==> config.mk <==
export PLATFORM = asap7
export DESIGN_NAME = pong_renderer_flat
export DESIGN_NICKNAME = d
export VERILOG_FILES = /design/src/rtl/pong_renderer_if.sv /design/src/rtl/pong_renderer.sv /design/src/flat_wrapper.sv
export SDC_FILE = /design/constraint.sdc
export NUM_CORES = 1
export LEC_CHECK = 0
export ABC_AREA = 0
export BUFFER_PORTS_ARGS = -buffer_cell BUFx2_ASAP7_75t_R
export CORE_MARGIN = 1
export CORE_UTILIZATION = 60
export CORNER = BC
export DETAILED_ROUTE_END_ITERATION = 7
export PLACE_DENSITY = 0.79
export SLEW_MARGIN = 40
export SYNTH_ARGS = -nofsm -noshare
export SYNTH_HDL_FRONTEND = slang
export SYNTH_SLANG_ARGS = --single-unit
==> constraint.sdc <==
# times in ps, capacitances in fF
create_clock -name clk_50 -period 540 [get_ports clk_50]
set_clock_uncertainty 15 [all_clocks]
set_input_delay 135 -clock clk_50 [delete_from_list [all_inputs] [get_ports clk_50]]
set_output_delay 135 -clock clk_50 [all_outputs]
set_load 3 [all_outputs]
==> src/rtl/pong_renderer_if.sv <==
// Pixel/game bus between the VGA scan side and the pong renderer.
// The master drives the scan position, sync and player inputs; the slave
// returns colour, scores and the game-over flag.
interface pong_renderer_if;
    logic [9:0] pixel_column;
    logic [9:0] pixel_row;
    logic       vert_sync;
    logic       btn_l_up;
    logic       btn_l_dn;
    logic       btn_r_up;
    logic       btn_r_dn;
    logic       start;
    logic [2:0] red_out;
    logic [2:0] green_out;
    logic [1:0] blue_out;
    logic [3:0] score_l;
    logic [3:0] score_r;
    logic       game_over;

    modport master (
        output pixel_column, pixel_row, vert_sync,
        output btn_l_up, btn_l_dn, btn_r_up, btn_r_dn, start,
        input  red_out, green_out, blue_out, score_l, score_r, game_over
    );

    modport slave (
        input  pixel_column, pixel_row, vert_sync,
        input  btn_l_up, btn_l_dn, btn_r_up, btn_r_dn, start,
        output red_out, green_out, blue_out, score_l, score_r, game_over
    );
endinterface

==> src/rtl/pong_renderer.sv <==
// Pong game logic and pixel colour stage feeding the VGA controller.
// Game state advances once per frame on the falling edge of vert_sync;
// the colour of the pixel being scanned is registered every clock.
//
// state     | meaning
// ----------+-----------------------------------------------------------
// SERVE     | ball parked at centre, counting frames until the serve
// PLAY      | ball moving, walls/paddles/misses evaluated each frame
// GAME_OVER | a player reached the winning score; waits for start
module pong_renderer #(
    parameter int BALL_SPEED   = 2,
    parameter int PAD_SPEED    = 4,
    parameter int PAD_H        = 64,
    parameter int SERVE_FRAMES = 60,
    parameter int WIN_SCORE    = 9
) (
    input  logic            clk_50,
    input  logic            rst,
    pong_renderer_if.slave  bus
);

    typedef enum logic [1:0] {
        ST_SERVE     = 2'd0,
        ST_PLAY      = 2'd1,
        ST_GAME_OVER = 2'd2
    } state_t;

    localparam logic [9:0]        BALL_X0    = 10'd316;
    localparam logic [9:0]        BALL_Y0    = 10'd236;
    localparam logic [9:0]        PAD_Y0     = 10'd208;
    localparam logic [9:0]        PAD_MAX    = 10'(480 - PAD_H);
    localparam logic [9:0]        PAD_STEP   = 10'(PAD_SPEED);
    localparam logic [10:0]       PAD_H11    = 11'(PAD_H);
    localparam logic signed [10:0] BALL_STEP = 11'(BALL_SPEED);
    localparam logic [7:0]        SERVE_LAST = 8'(SERVE_FRAMES - 1);
    localparam logic [3:0]        WIN        = 4'(WIN_SCORE);

    state_t      state_q, state_d;
    logic        vs_q;
    logic [9:0]  bx_q, bx_d;
    logic [9:0]  by_q, by_d;
    logic        dx_q, dx_d;      // 1 = moving right
    logic        dy_q, dy_d;      // 1 = moving down
    logic [9:0]  pyl_q, pyl_d;
    logic [9:0]  pyr_q, pyr_d;
    logic [7:0]  srv_cnt_q, srv_cnt_d;
    logic [3:0]  score_l_q, score_l_d;
    logic [3:0]  score_r_q, score_r_d;
    logic [2:0]  red_q, red_d;
    logic [2:0]  green_q, green_d;
    logic [1:0]  blue_q, blue_d;
    logic        game_over_w;
    logic        tick;

    logic signed [10:0] nx, ny;
    logic               hit_l, hit_r;

    assign tick = vs_q & ~bus.vert_sync;

    function automatic logic [9:0] pad_next(input logic [9:0] py,
                                            input logic up, input logic dn);
        logic [9:0] r;
        r = py;
        if (up && !dn)
            r = (py < PAD_STEP) ? 10'd0 : py - PAD_STEP;
        else if (dn && !up)
            r = (py > PAD_MAX - PAD_STEP) ? PAD_MAX : py + PAD_STEP;
        return r;
    endfunction

    function automatic logic overlaps(input logic [9:0] y, input logic [9:0] py);
        return (({1'b0, y} + 11'd8) > {1'b0, py}) &&
               ({1'b0, y} < ({1'b0, py} + PAD_H11));
    endfunction

    function automatic logic [3:0] sat_inc(input logic [3:0] s);
        return (s >= WIN) ? WIN : s + 4'd1;
    endfunction

    // State register.
    always_ff @(posedge clk_50 or posedge rst) begin
        if (rst) state_q <= ST_SERVE;
        else     state_q <= state_d;
    end

    // Game datapath, colour and sync registers.
    always_ff @(posedge clk_50 or posedge rst) begin
        if (rst) begin
            vs_q      <= 1'b1;
            bx_q      <= BALL_X0;
            by_q      <= BALL_Y0;
            dx_q      <= 1'b1;
            dy_q      <= 1'b1;
            pyl_q     <= PAD_Y0;
            pyr_q     <= PAD_Y0;
            srv_cnt_q <= 8'd0;
            score_l_q <= 4'd0;
            score_r_q <= 4'd0;
            red_q     <= 3'd0;
            green_q   <= 3'd0;
            blue_q    <= 2'd0;
        end else begin
            vs_q      <= bus.vert_sync;
            bx_q      <= bx_d;
            by_q      <= by_d;
            dx_q      <= dx_d;
            dy_q      <= dy_d;
            pyl_q     <= pyl_d;
            pyr_q     <= pyr_d;
            srv_cnt_q <= srv_cnt_d;
            score_l_q <= score_l_d;
            score_r_q <= score_r_d;
            red_q     <= red_d;
            green_q   <= green_d;
            blue_q    <= blue_d;
        end
    end

    // Next-state: per-frame game update plus the start request in GAME_OVER.
    // Collisions use the paddle positions from before this frame's move.
    always_comb begin
        state_d   = state_q;
        bx_d      = bx_q;
        by_d      = by_q;
        dx_d      = dx_q;
        dy_d      = dy_q;
        pyl_d     = pyl_q;
        pyr_d     = pyr_q;
        srv_cnt_d = srv_cnt_q;
        score_l_d = score_l_q;
        score_r_d = score_r_q;
        hit_l     = 1'b0;
        hit_r     = 1'b0;
        nx = dx_q ? ($signed({1'b0, bx_q}) + BALL_STEP) : ($signed({1'b0, bx_q}) - BALL_STEP);
        ny = dy_q ? ($signed({1'b0, by_q}) + BALL_STEP) : ($signed({1'b0, by_q}) - BALL_STEP);

        case (state_q)
            ST_SERVE: begin
                if (tick) begin
                    pyl_d = pad_next(pyl_q, bus.btn_l_up, bus.btn_l_dn);
                    pyr_d = pad_next(pyr_q, bus.btn_r_up, bus.btn_r_dn);
                    if (srv_cnt_q == SERVE_LAST) begin
                        srv_cnt_d = 8'd0;
                        state_d   = ST_PLAY;
                    end else begin
                        srv_cnt_d = srv_cnt_q + 8'd1;
                    end
                end
            end
            ST_PLAY: begin
                if (tick) begin
                    pyl_d = pad_next(pyl_q, bus.btn_l_up, bus.btn_l_dn);
                    pyr_d = pad_next(pyr_q, bus.btn_r_up, bus.btn_r_dn);
                    if (ny < 11'sd0) begin
                        by_d = 10'd0;
                        dy_d = 1'b1;
                    end else if (ny > 11'sd472) begin
                        by_d = 10'd472;
                        dy_d = 1'b0;
                    end else begin
                        by_d = ny[9:0];
                    end
                    hit_l = !dx_q && (bx_q >= 10'd24) && (nx <= 11'sd24) && overlaps(by_d, pyl_q);
                    hit_r = dx_q && (bx_q <= 10'd608) && (nx >= 11'sd608) && overlaps(by_d, pyr_q);
                    if (hit_l) begin
                        bx_d = 10'd24;
                        dx_d = 1'b1;
                    end else if (hit_r) begin
                        bx_d = 10'd608;
                        dx_d = 1'b0;
                    end else if (nx < 11'sd0) begin
                        bx_d      = BALL_X0;
                        by_d      = BALL_Y0;
                        dx_d      = 1'b0;
                        score_r_d = sat_inc(score_r_q);
                        state_d   = (score_r_d == WIN) ? ST_GAME_OVER : ST_SERVE;
                    end else if (nx > 11'sd632) begin
                        bx_d      = BALL_X0;
                        by_d      = BALL_Y0;
                        dx_d      = 1'b1;
                        score_l_d = sat_inc(score_l_q);
                        state_d   = (score_l_d == WIN) ? ST_GAME_OVER : ST_SERVE;
                    end else begin
                        bx_d = nx[9:0];
                    end
                end
            end
            ST_GAME_OVER: begin
                if (bus.start) begin
                    score_l_d = 4'd0;
                    score_r_d = 4'd0;
                    bx_d      = BALL_X0;
                    by_d      = BALL_Y0;
                    dx_d      = 1'b1;
                    srv_cnt_d = 8'd0;
                    state_d   = ST_SERVE;
                end
            end
            default: state_d = ST_SERVE;
        endcase
    end

    // Outputs: game-over flag and next colour for the scanned pixel.
    always_comb begin
        logic [10:0] col, row;
        logic        on_ball, on_pad, on_line;
        col         = {1'b0, bus.pixel_column};
        row         = {1'b0, bus.pixel_row};
        game_over_w = (state_q == ST_GAME_OVER);
        on_ball = (col >= {1'b0, bx_q}) && (col < {1'b0, bx_q} + 11'd8) &&
                  (row >= {1'b0, by_q}) && (row < {1'b0, by_q} + 11'd8);
        on_pad  = ((col >= 11'd16) && (col <= 11'd23) &&
                   (row >= {1'b0, pyl_q}) && (row < {1'b0, pyl_q} + PAD_H11)) ||
                  ((col >= 11'd616) && (col <= 11'd623) &&
                   (row >= {1'b0, pyr_q}) && (row < {1'b0, pyr_q} + PAD_H11));
        on_line = (col >= 11'd318) && (col <= 11'd321) && !bus.pixel_row[4];
        red_d   = 3'd0;
        green_d = 3'd0;
        blue_d  = 2'd0;
        if ((col < 11'd640) && (row < 11'd480)) begin
            if (on_ball || on_pad) begin
                red_d   = 3'b111;
                green_d = 3'b111;
                blue_d  = 2'b11;
            end else if (on_line) begin
                red_d   = 3'b011;
                green_d = 3'b011;
                blue_d  = 2'b01;
            end else if (game_over_w) begin
                red_d   = 3'b100;
            end
        end
    end

    assign bus.red_out   = red_q;
    assign bus.green_out = green_q;
    assign bus.blue_out  = blue_q;
    assign bus.score_l   = score_l_q;
    assign bus.score_r   = score_r_q;
    assign bus.game_over = game_over_w;

endmodule

==> src/flat_wrapper.sv <==
// flat-port wrapper written by rule: the top's interface ports become plain ports
module pong_renderer_flat 
#(
    parameter int BALL_SPEED   = 2,
    parameter int PAD_SPEED    = 4,
    parameter int PAD_H        = 64,
    parameter int SERVE_FRAMES = 60,
    parameter int WIN_SCORE    = 9
)
  (clk_50, rst, bus_pixel_column, bus_pixel_row, bus_vert_sync, bus_btn_l_up, bus_btn_l_dn, bus_btn_r_up, bus_btn_r_dn, bus_start, bus_red_out, bus_green_out, bus_blue_out, bus_score_l, bus_score_r, bus_game_over);
  pong_renderer_if bus_i ();
  input  logic clk_50;
  input  logic rst;
  input wire logic [$bits(bus_i.pixel_column)-1:0] bus_pixel_column;
  input wire logic [$bits(bus_i.pixel_row)-1:0] bus_pixel_row;
  input wire logic [$bits(bus_i.vert_sync)-1:0] bus_vert_sync;
  input wire logic [$bits(bus_i.btn_l_up)-1:0] bus_btn_l_up;
  input wire logic [$bits(bus_i.btn_l_dn)-1:0] bus_btn_l_dn;
  input wire logic [$bits(bus_i.btn_r_up)-1:0] bus_btn_r_up;
  input wire logic [$bits(bus_i.btn_r_dn)-1:0] bus_btn_r_dn;
  input wire logic [$bits(bus_i.start)-1:0] bus_start;
  output wire logic [$bits(bus_i.red_out)-1:0] bus_red_out;
  output wire logic [$bits(bus_i.green_out)-1:0] bus_green_out;
  output wire logic [$bits(bus_i.blue_out)-1:0] bus_blue_out;
  output wire logic [$bits(bus_i.score_l)-1:0] bus_score_l;
  output wire logic [$bits(bus_i.score_r)-1:0] bus_score_r;
  output wire logic [$bits(bus_i.game_over)-1:0] bus_game_over;
  assign bus_i.pixel_column = bus_pixel_column;
  assign bus_i.pixel_row = bus_pixel_row;
  assign bus_i.vert_sync = bus_vert_sync;
  assign bus_i.btn_l_up = bus_btn_l_up;
  assign bus_i.btn_l_dn = bus_btn_l_dn;
  assign bus_i.btn_r_up = bus_btn_r_up;
  assign bus_i.btn_r_dn = bus_btn_r_dn;
  assign bus_i.start = bus_start;
  assign bus_red_out = bus_i.red_out;
  assign bus_green_out = bus_i.green_out;
  assign bus_blue_out = bus_i.blue_out;
  assign bus_score_l = bus_i.score_l;
  assign bus_score_r = bus_i.score_r;
  assign bus_game_over = bus_i.game_over;
  pong_renderer #(.BALL_SPEED(BALL_SPEED), .PAD_SPEED(PAD_SPEED), .PAD_H(PAD_H), .SERVE_FRAMES(SERVE_FRAMES), .WIN_SCORE(WIN_SCORE)) u_core (.clk_50(clk_50), .rst(rst), .bus(bus_i));
endmodule
==> asap7_excerpts/config.mk <==
# Some lines of asap7/config.mk
# The design's config.mk overrides what is set with ?=.
export DONT_USE_CELLS          = *x1p*_ASAP7* *xp*_ASAP7*
export DONT_USE_CELLS          += SDF* ICG*
export IO_PLACER_H             ?= M4
export IO_PLACER_V             ?= M5
export PLACE_DENSITY ?= 0.60
export MIN_ROUTING_LAYER       ?= M2
export MIN_CLK_ROUTING_LAYER   ?= M4
export MAX_ROUTING_LAYER       ?= M7
==> asap7_excerpts/tech.lef <==
# Some lines of asap7/lef/asap7_tech_1x_201209.lef
LAYER M1
  TYPE ROUTING ;
  DIRECTION VERTICAL ;
  PITCH 0.036 ;
  WIDTH 0.018 ;
END M1
LAYER M2
  TYPE ROUTING ;
  DIRECTION HORIZONTAL ;
  WIDTH 0.018 ;
  PITCH 0.045 0.036 ;
END M2
LAYER M3
  TYPE ROUTING ;
  DIRECTION VERTICAL ;
  PITCH 0.036 ;
  WIDTH 0.018 ;
END M3
LAYER M4
  TYPE ROUTING ;
  DIRECTION HORIZONTAL ;
  PITCH 0.048 ;
  WIDTH 0.024 ;
END M4
LAYER M5
  TYPE ROUTING ;
  DIRECTION VERTICAL ;
  PITCH 0.048 ;
  WIDTH 0.024 ;
END M5
LAYER M6
  TYPE ROUTING ;
  DIRECTION HORIZONTAL ;
  PITCH 0.064 ;
  WIDTH 0.032 ;
END M6
LAYER M7
  TYPE ROUTING ;
  DIRECTION VERTICAL ;
  PITCH 0.064 ;
  WIDTH 0.032 ;
  TYPE ROUTING ;
  DIRECTION VERTICAL ;
END M7
# Some lines of asap7/lef/asap7sc7p5t_28_R_1x_220121a.lef
SITE asap7sc7p5t
  CLASS CORE ;
  SIZE 0.054 BY 0.270 ;
END asap7sc7p5t
==> asap7_excerpts/setRC.tcl <==
# Some lines of asap7/setRC.tcl
# kohm/um and fF/um, for estimates until the routed wires are extracted.
set_layer_rc -layer M2 -resistance 4.62311E-02 -capacitance 1.84542E-01
set_layer_rc -layer M3 -resistance 3.63251E-02 -capacitance 1.53955E-01
set_layer_rc -layer M4 -resistance 2.03083E-02 -capacitance 1.89434E-01
set_layer_rc -layer M5 -resistance 1.93005E-02 -capacitance 1.71593E-01
set_layer_rc -layer M6 -resistance 1.18619E-02 -capacitance 1.76146E-01
set_layer_rc -layer M7 -resistance 1.25311E-02 -capacitance 1.47030E-01
set_wire_rc -signal -resistance 3.23151E-02 -capacitance 1.73323E-01
set_wire_rc -clock -resistance 5.13971E-02 -capacitance 1.44549E-01
==> asap7_excerpts/cells.lib <==
/* Excerpt of the cell library that the flow read, with its values unchanged. It holds, for a
   selection of cell families, the type with the most instances after synthesis. Some cells of the
   worst setup path after layout are included. Delay tables are given for some arcs of that path.
   All files have the units and conditions of the first. Everything else is left out. */
/* asap7/lib/NLDM/asap7sc7p5t_AO_RVT_FF_nldm_211120.lib.gz */
library (asap7sc7p5t_AO_RVT_FF_nldm_211120) {
  delay_model : table_lookup;
  capacitive_load_unit (1,ff);
  leakage_power_unit : "1pW";
  time_unit : "1ps";
  voltage_unit : "1V";
  nom_temperature : 0;
  nom_voltage : 0.77;
  operating_conditions (PVT_0P77V_0C) {
    process : 1;
    temperature : 0;
    voltage : 0.77;
  }
  cell (AO21x1_ASAP7_75t_R) {
    area : 0.08748;
    leakage_power () {
      value : 82.0151;
    }
    pin (Y) {
      direction : output;
      function : "(A1 * A2) + (B)";
      max_capacitance : 46.08;
    }
    pin (A1) {
      direction : input;
      capacitance : 0.620008;
    }
    pin (A2) {
      direction : input;
      capacitance : 0.634173;
    }
    pin (B) {
      direction : input;
      capacitance : 0.634463;
    }
  }
}
/* asap7/lib/NLDM/asap7sc7p5t_INVBUF_RVT_FF_nldm_220122.lib.gz */
library (asap7sc7p5t_INVBUF_RVT_FF_nldm_211120) {
  cell (BUFx2_ASAP7_75t_R) {
    area : 0.0729;
    leakage_power () {
      value : 86.9786;
    }
    pin (Y) {
      direction : output;
      function : "A";
      max_capacitance : 92.16;
    }
    pin (A) {
      direction : input;
      capacitance : 0.577042;
    }
  }
  cell (INVx1_ASAP7_75t_R) {
    area : 0.04374;
    leakage_power () {
      value : 32.6162;
    }
    pin (Y) {
      direction : output;
      function : "!A";
      max_capacitance : 46.08;
    }
    pin (A) {
      direction : input;
      capacitance : 0.683716;
    }
  }
}
/* asap7/lib/NLDM/asap7sc7p5t_SIMPLE_RVT_FF_nldm_211120.lib.gz */
library (asap7sc7p5t_SIMPLE_RVT_FF_nldm_250407) {
  lu_table_template (delay_template_7x7) {
    variable_1 : input_net_transition;
    variable_2 : total_output_net_capacitance;
  }
  cell (AND4x2_ASAP7_75t_R) {
    area : 0.11664;
    pin (Y) {
      direction : output;
      function : "(A * B * C * D)";
      max_capacitance : 92.16;
      timing () {
        related_pin : "B";
        timing_sense : positive_unate;
        timing_type : combinational;
        cell_rise (delay_template_7x7) {
          index_1 ("5, 10, 20, 40, 80, 160, 320");
          index_2 ("1.44, 2.88, 5.76, 11.52, 23.04, 46.08, 92.16");
          values ( \
            "25.0869, 28.3533, 33.6849, 42.6622, 58.7168, 89.4469, 150.343", \
            "26.0284, 29.3006, 34.6245, 43.6034, 59.6647, 90.3998, 151.292", \
            "28.0405, 31.3066, 36.6259, 45.605, 61.6656, 92.4086, 153.307", \
            "31.7898, 35.1173, 40.4947, 49.5146, 65.6185, 96.3557, 157.226", \
            "37.4246, 40.7826, 46.2263, 55.3756, 71.7192, 102.561, 163.428", \
            "45.8357, 49.3269, 54.8835, 64.0628, 80.3542, 111.429, 172.51", \
            "57.8999, 61.711, 67.5984, 77.0484, 93.4662, 124.503, 185.355" \
          );
        }
      }
    }
    pin (A) {
      direction : input;
      capacitance : 0.656848;
    }
    pin (B) {
      direction : input;
      capacitance : 0.613642;
    }
    pin (C) {
      direction : input;
      capacitance : 0.611367;
    }
    pin (D) {
      direction : input;
      capacitance : 0.629098;
    }
  }
}
/* asap7/lib/NLDM/asap7sc7p5t_SEQ_RVT_FF_nldm_220123.lib */
library (asap7sc7p5t_SEQ_RVT_FF_nldm_220123) {
  lu_table_template (delay_template_7x7) {
    variable_1 : input_net_transition;
    variable_2 : total_output_net_capacitance;
  }
  cell (DFFASRHQNx1_ASAP7_75t_R) {
    area : 0.37908;
    pin (QN) {
      direction : output;
      function : "IQN";
      max_capacitance : 46.08;
      timing () {
        related_pin : "CLK";
        timing_sense : non_unate;
        timing_type : rising_edge;
        cell_rise (delay_template_7x7) {
          index_1 ("5, 10, 20, 40, 80, 160, 320");
          index_2 ("0.72, 1.44, 2.88, 5.76, 11.52, 23.04, 46.08");
          values ( \
            "36.9439, 40.4758, 46.3054, 55.9834, 72.4464, 103.23, 163.707", \
            "38.459, 42.001, 47.8334, 57.5094, 74.0094, 104.727, 165.441", \
            "41.1668, 44.7092, 50.5411, 60.2201, 76.7139, 107.432, 168.159", \
            "45.1073, 48.6359, 54.4694, 64.1477, 80.6348, 111.372, 172.001", \
            "50.24, 53.786, 59.6159, 69.2883, 85.7843, 116.456, 177.253", \
            "56.9003, 60.432, 66.263, 75.9417, 92.3965, 123.158, 183.723", \
            "64.9872, 68.507, 74.3301, 83.9773, 100.474, 131.281, 191.669" \
          );
        }
      }
    }
    pin (CLK) {
      direction : input;
      capacitance : 0.503152;
    }
    pin (D) {
      direction : input;
      capacitance : 0.623429;
    }
    pin (RESETN) {
      direction : input;
      capacitance : 0.802909;
    }
    pin (SETN) {
      direction : input;
      capacitance : 1.16446;
    }
    ff (IQN,IQNN) {
      clear : "!SETN";
      clocked_on : "CLK";
      next_state : "!D";
      preset : "!RESETN";
    }
  }
}
# The excerpt's cells in the synthesized netlist
# synth_cells_by_type
cell,n,total_area_um2
AO21x1,91,7.961
INVx1,81,3.543
BUFx2,65,4.738
DFFASRHQNx1,58,21.987
AND4x2,2,0.233
types not in the excerpt (41),559,62.300
all cells,856,100.762

# Slew, load and delay along the final worst setup path
# With extracted wires. A load is pins plus wire; the timer also models wire resistance, so a delay can differ from the table's value at that load.
# layout_path_start
path_type,reg-to-reg
launch_clock_arrival_ps,48.3
# layout_arcs
cell,pins,edge_in_out,input_wire_delay_ps,input_transition_ps,load_fF,cell_delay_ps,t_out_ps
DFFASRHQNx1,CLK -> QN,rise -> rise,0.0,19.3,1.56,45.0,93.3
INVx1,A -> Y,rise -> fall,0.1,19.1,2.91,14.1,107.4
FAx1,A -> CON,fall -> rise,0.2,18.5,3.53,32.0,139.6
INVx1,A -> Y,rise -> fall,0.5,56.3,4.13,24.8,164.9
OR4x1,D -> Y,fall -> fall,0.6,34.0,6.85,47.5,213.0
OA22x2,A1 -> Y,fall -> fall,0.3,42.5,0.48,23.0,236.3
OA211x2,C -> Y,fall -> fall,0.0,6.9,3.85,32.0,268.3
OR3x1,B -> Y,fall -> fall,0.4,17.9,7.43,39.4,308.1
OA211x2,A2 -> Y,fall -> fall,1.0,43.9,0.82,31.9,341.0
AO21x2,B -> Y,fall -> fall,0.1,9.6,4.03,22.9,364.0
XOR2x2,B -> Y,fall -> rise,0.8,15.7,0.53,25.4,390.2
OA211x2,C -> Y,rise -> rise,0.0,8.1,1.89,21.5,411.8
AO21x1,A1 -> Y,rise -> rise,0.1,13.4,0.79,13.9,425.8
AND4x2,B -> Y,rise -> rise,0.1,8.1,6.67,34.9,460.7
OA33x2,B2 -> Y,rise -> rise,1.3,29.5,0.50,23.8,485.8
OA211x2,B -> Y,rise -> rise,0.0,7.2,1.17,19.9,505.7
# layout_capture
arrival_ps,505.8
t_required_ps,559.4
slack_ps,53.6

==> impl_metrics.csv <==
group,metric,value,unit
critical_path,ff2ff_path_depth,15,
hold_path,hold_depth,1,
clock_tree,cts_setup_buffers,0,
critical_path,cp_max_fo,7,
sta,slew-limit-headroom,52.19,%
run,max_cap_viol_count,0,
floorplan,die_h,14.96,um
clock_tree,ctsHoldBuffers,0,
critical_path,ff2ff_setup_slack,54,ps
sta,finalSetupViolations,0,
detailed_routing,wl_m3,1011,um
critical_path,required,559,ps
floorplan,die_w,14.96,um
critical_path,crit_arrival,506,ps
clock_tree,clockRootBuffer,"BUFx4",
hold_path,hold_class,"flip-flop to flip-flop",
detailed_routing,wirelength_m2,810,um
critical_path,start_kind,"flip-flop",
sta,rsz0062_at_grt,"false",
clock_tree,cts_tree,"built",
synth,yosysSeqAreaShare,21.82,%
floorplan,dieArea,223.8,um^2
global_route,grt_pass1_wl,3341,um
synth,synth_flop_cell,"DFFASRHQNx1",
clock_tree,cts_resized,0,
hold_path,min_from,"u_core.bus.score_r[3]$_DFFE_PP0P_",
synth,ys_seq_elements,58,
hold_path,min_to,"u_core.bus.score_r[3]$_DFFE_PP0P_",
placed_design,dp_hpwl,1566,um
global_route,grt_overflow_total,0,
clock_tree,clk_path_buf_depth,2,
detailed_routing,routed_wl,2092,um
synth,yosysTopAreaCell,"DFFASRHQNx1",
pwr,p_leak,0.06317,uW
sta,report.final.slew_viol_count,0,
detailed_routing,routed-via-count,8304,
synth,syn_inst,856,
detailed_routing,vias_per_cell,8.271,
synth,syn_area,100.8,um^2
critical_path,r2r-end,"u_core.dx_q$_DFFE_PP1P_",
clock_tree,clock_sinks,58,
floorplan,start_util,61.52,%
layout,area_growth,5.181,%
detailed_routing,drc,0,
placed_design,place.port_buffers,43,
pwr,power.density,18820,nW/um^2
layout,design_area,106.0,um^2
layout,drive_gt1_share,32.09,%
synth,synth_cell_type_count,46,
placed_design,place_area,104.4,um^2
detailed_routing,first_pass_iters,4,
critical_path,crit_path_end_kind,"flip-flop",
detailed_routing,drtIter0Drc,250,
floorplan,rows,47,
sta,final.min_clock_period,486.4,ps
clock_tree,numCtsBuffers,9,
critical_path,worstSetupPathType,"flip-flop to flip-flop",
floorplan,core,163.8,um^2
sta,timing.fmax,2056,MHz
sta,tightest_slew,153.0,ps
detailed_routing,avgRoutedWirePerCell,2.084,um
floorplan,ios,45,
detailed_routing,final_antenna_net_count,0,
sta,finalCritPeriodShare,90.08,%
sta,setup_tns,0,ps
status,status,"finished, final reports clean",
synth,async_flop_share,100.0,%
clock_tree,cts-htree-levels,3,
critical_path,r2r-start,"u_core.dy_q$_DFFE_PP1P_",
synth,ys_warn_count,1,
synth,avgSynthCellArea,0.1177,um^2
layout,layout.nets,936,
layout,fill_cells,976,
pwr,peakVddDrop,5703,uV
placed_design,gp_congestion,0.6027,
layout,diodes,0,
sta,hold_viol,0,
synth,synth_top_area_share,21.82,%
global_route,gr-usage-all-layers,11.16,%
detailed_routing,m4_wirelength,238,um
global_route,grt_pass1_vias,7016,
clock_tree,clk_pin_slew,19,ps
synth,ys_top_cells_by_area,"DFFASRHQNx1, AO21x1, XNOR2x2",
global_route,grt_start_max_net_pins,59,
clock_tree,insertion_delay,48,ps
[how the worst max path moves through the flow]
stage	start	endpoint	slack (ps)
after floorplan	u_core.dy_q$_DFFE_PP1P_	u_core.dx_q$_DFFE_PP1P_	41
after global placement	u_core.dy_q$_DFFE_PP1P_	u_core.dx_q$_DFFE_PP1P_	66
after detailed placement	u_core.dy_q$_DFFE_PP1P_	u_core.dx_q$_DFFE_PP1P_	64
after CTS	u_core.dy_q$_DFFE_PP1P_	u_core.dx_q$_DFFE_PP1P_	60
after global routing	u_core.dy_q$_DFFE_PP1P_	u_core.dx_q$_DFFE_PP1P_	45
final	u_core.dy_q$_DFFE_PP1P_	u_core.dx_q$_DFFE_PP1P_	54
[synth_stat cells, types with 2 or more instances]
library cell,n
AOI21x1,27
INVx1,81
AND5x1,4
AND2x2,39
OR2x2,35
AND3x1,47
AOI22x1,7
OA21x2,34
OA22x2,7
OA211x2,21
FAx1,3
AO21x1,91
OR3x1,36
AND4x2,2
MAJx2,37
AOI221x1,2
XNOR2x2,31
AO221x1,9
BUFx2,65
OR5x1,8
BUFx3,2
AO32x1,19
OR4x1,16
DFFASRHQNx1,58
OAI22x1,8
XOR2x2,7
NAND2x1,51
NOR2x1,27
BUFx6f,4
AO22x1,11
AND4x1,17
AOI211x1,8
OAI21x1,28
NOR3x1,2
[layer usage]
metal  part of all wire, %  track usage (%)  up-vias
M2                      39            28.32     4597
M7                       0                0        -
M3                      48            21.80      578
M5                     1.5            2.272        0
M4                      11            1.905       34
M1                       -                -     3095
M6                       0                0        0
[sequential cells by signal, summed over array words and instances (netlist names), 2 cells and up]
signal	cells
u_core.bx_q	9
u_core.by_q	9
u_core.pyl_q	8
u_core.pyr_q	8
u_core.srv_cnt_q	8
u_core.bus.score_l	4
u_core.bus.score_r	4
u_core.bus.red_out	2
u_core.state_q	2
[metrics by stage]
stage	worst slack, ps	total power [uW]	utilization, %	hold slack (ps)	cells
after floorplan	41.27	1756	-	26.21	913
after global placement	65.89	1843	63.75	27.71	988
after detailed placement	64.15	1856	63.76	27.50	988
after CTS	59.72	1980	64.71	27.99	1004
after global routing	44.92	2057	64.71	28.88	1004
final	53.56	1994	64.71	28.12	1004
[worst max-delay path, cell delays in order, from the launching register on]
cell and delay [ps]:
DFFASRHQNx1 45, INVx1 14, FAx1 32, INVx1 25, OR4x1 47, OA22x2 23, OA211x2 32, OR3x1 39
OA211x2 32, AO21x2 23, XOR2x2 25, OA211x2 22, AO21x1 14, AND4x2 35, OA33x2 24, OA211x2 20
[power breakdown]
part	internal [uW]	total, uW	switching (uW)
registers	232	388	157
logic	745	1480	737
clock network	48.7	124	75.4
total	1030	1990	969
[logic make-up after synthesis]
| group | count (synthesis) | synth area share (%) |
|---|---|---|
| AOI/OAI and AO/OA | 279 | 31.33 |
| xor gates and xnor gates | 38 | 6.048 |
| adders and majority gates | 40 | 5.426 |
| buffers and inverters | 153 | 9.087 |
| DFF | 58 | 21.82 |
| other | 1 | 0.04341 |
| and+or+nand+nor | 287 | 26.25 |
[final cells by class]
class / instances / area [um^2] / area share [%]
tie cells: 58 / 2.537 / 2.394
clock buffers: 9 / 0.9185 / 0.8667
well taps: 94 / 2.741 / 2.586
multi-input cells: 644 / 69.58 / 65.65
inverters: 81 / 3.572 / 3.370
repair buffers: 53 / 4.010 / 3.783
flip-flops and latches: 58 / 21.99 / 20.75
clock inverters: 7 / 0.6415 / 0.6053
[placed cells by master (no fill, tap or decap), drive strengths merged, types with 8 or more instances in the layout]
cell | netlist | layout
TIEHI | 1 | 58
OA211 | 21 | 21
OA21 | 34 | 34
OR2 | 35 | 35
NAND2 | 51 | 51
INV | 81 | 88
AO22 | 11 | 11
AO21 | 92 | 92
OAI22 | 8 | 8
NOR2 | 27 | 27
AND3 | 47 | 47
AND4 | 19 | 19
AOI21 | 27 | 27
OR4 | 17 | 17
OR5 | 8 | 8
OR3 | 36 | 36
AOI211 | 8 | 8
XNOR2 | 31 | 31
AND2 | 39 | 39
DFFASRHQN | 58 | 58
AO221 | 9 | 9
AO32 | 19 | 19
MAJ | 37 | 37
BUF | 72 | 62
OAI21 | 28 | 28
Note: power is estimated with default switching activity, not from simulation.
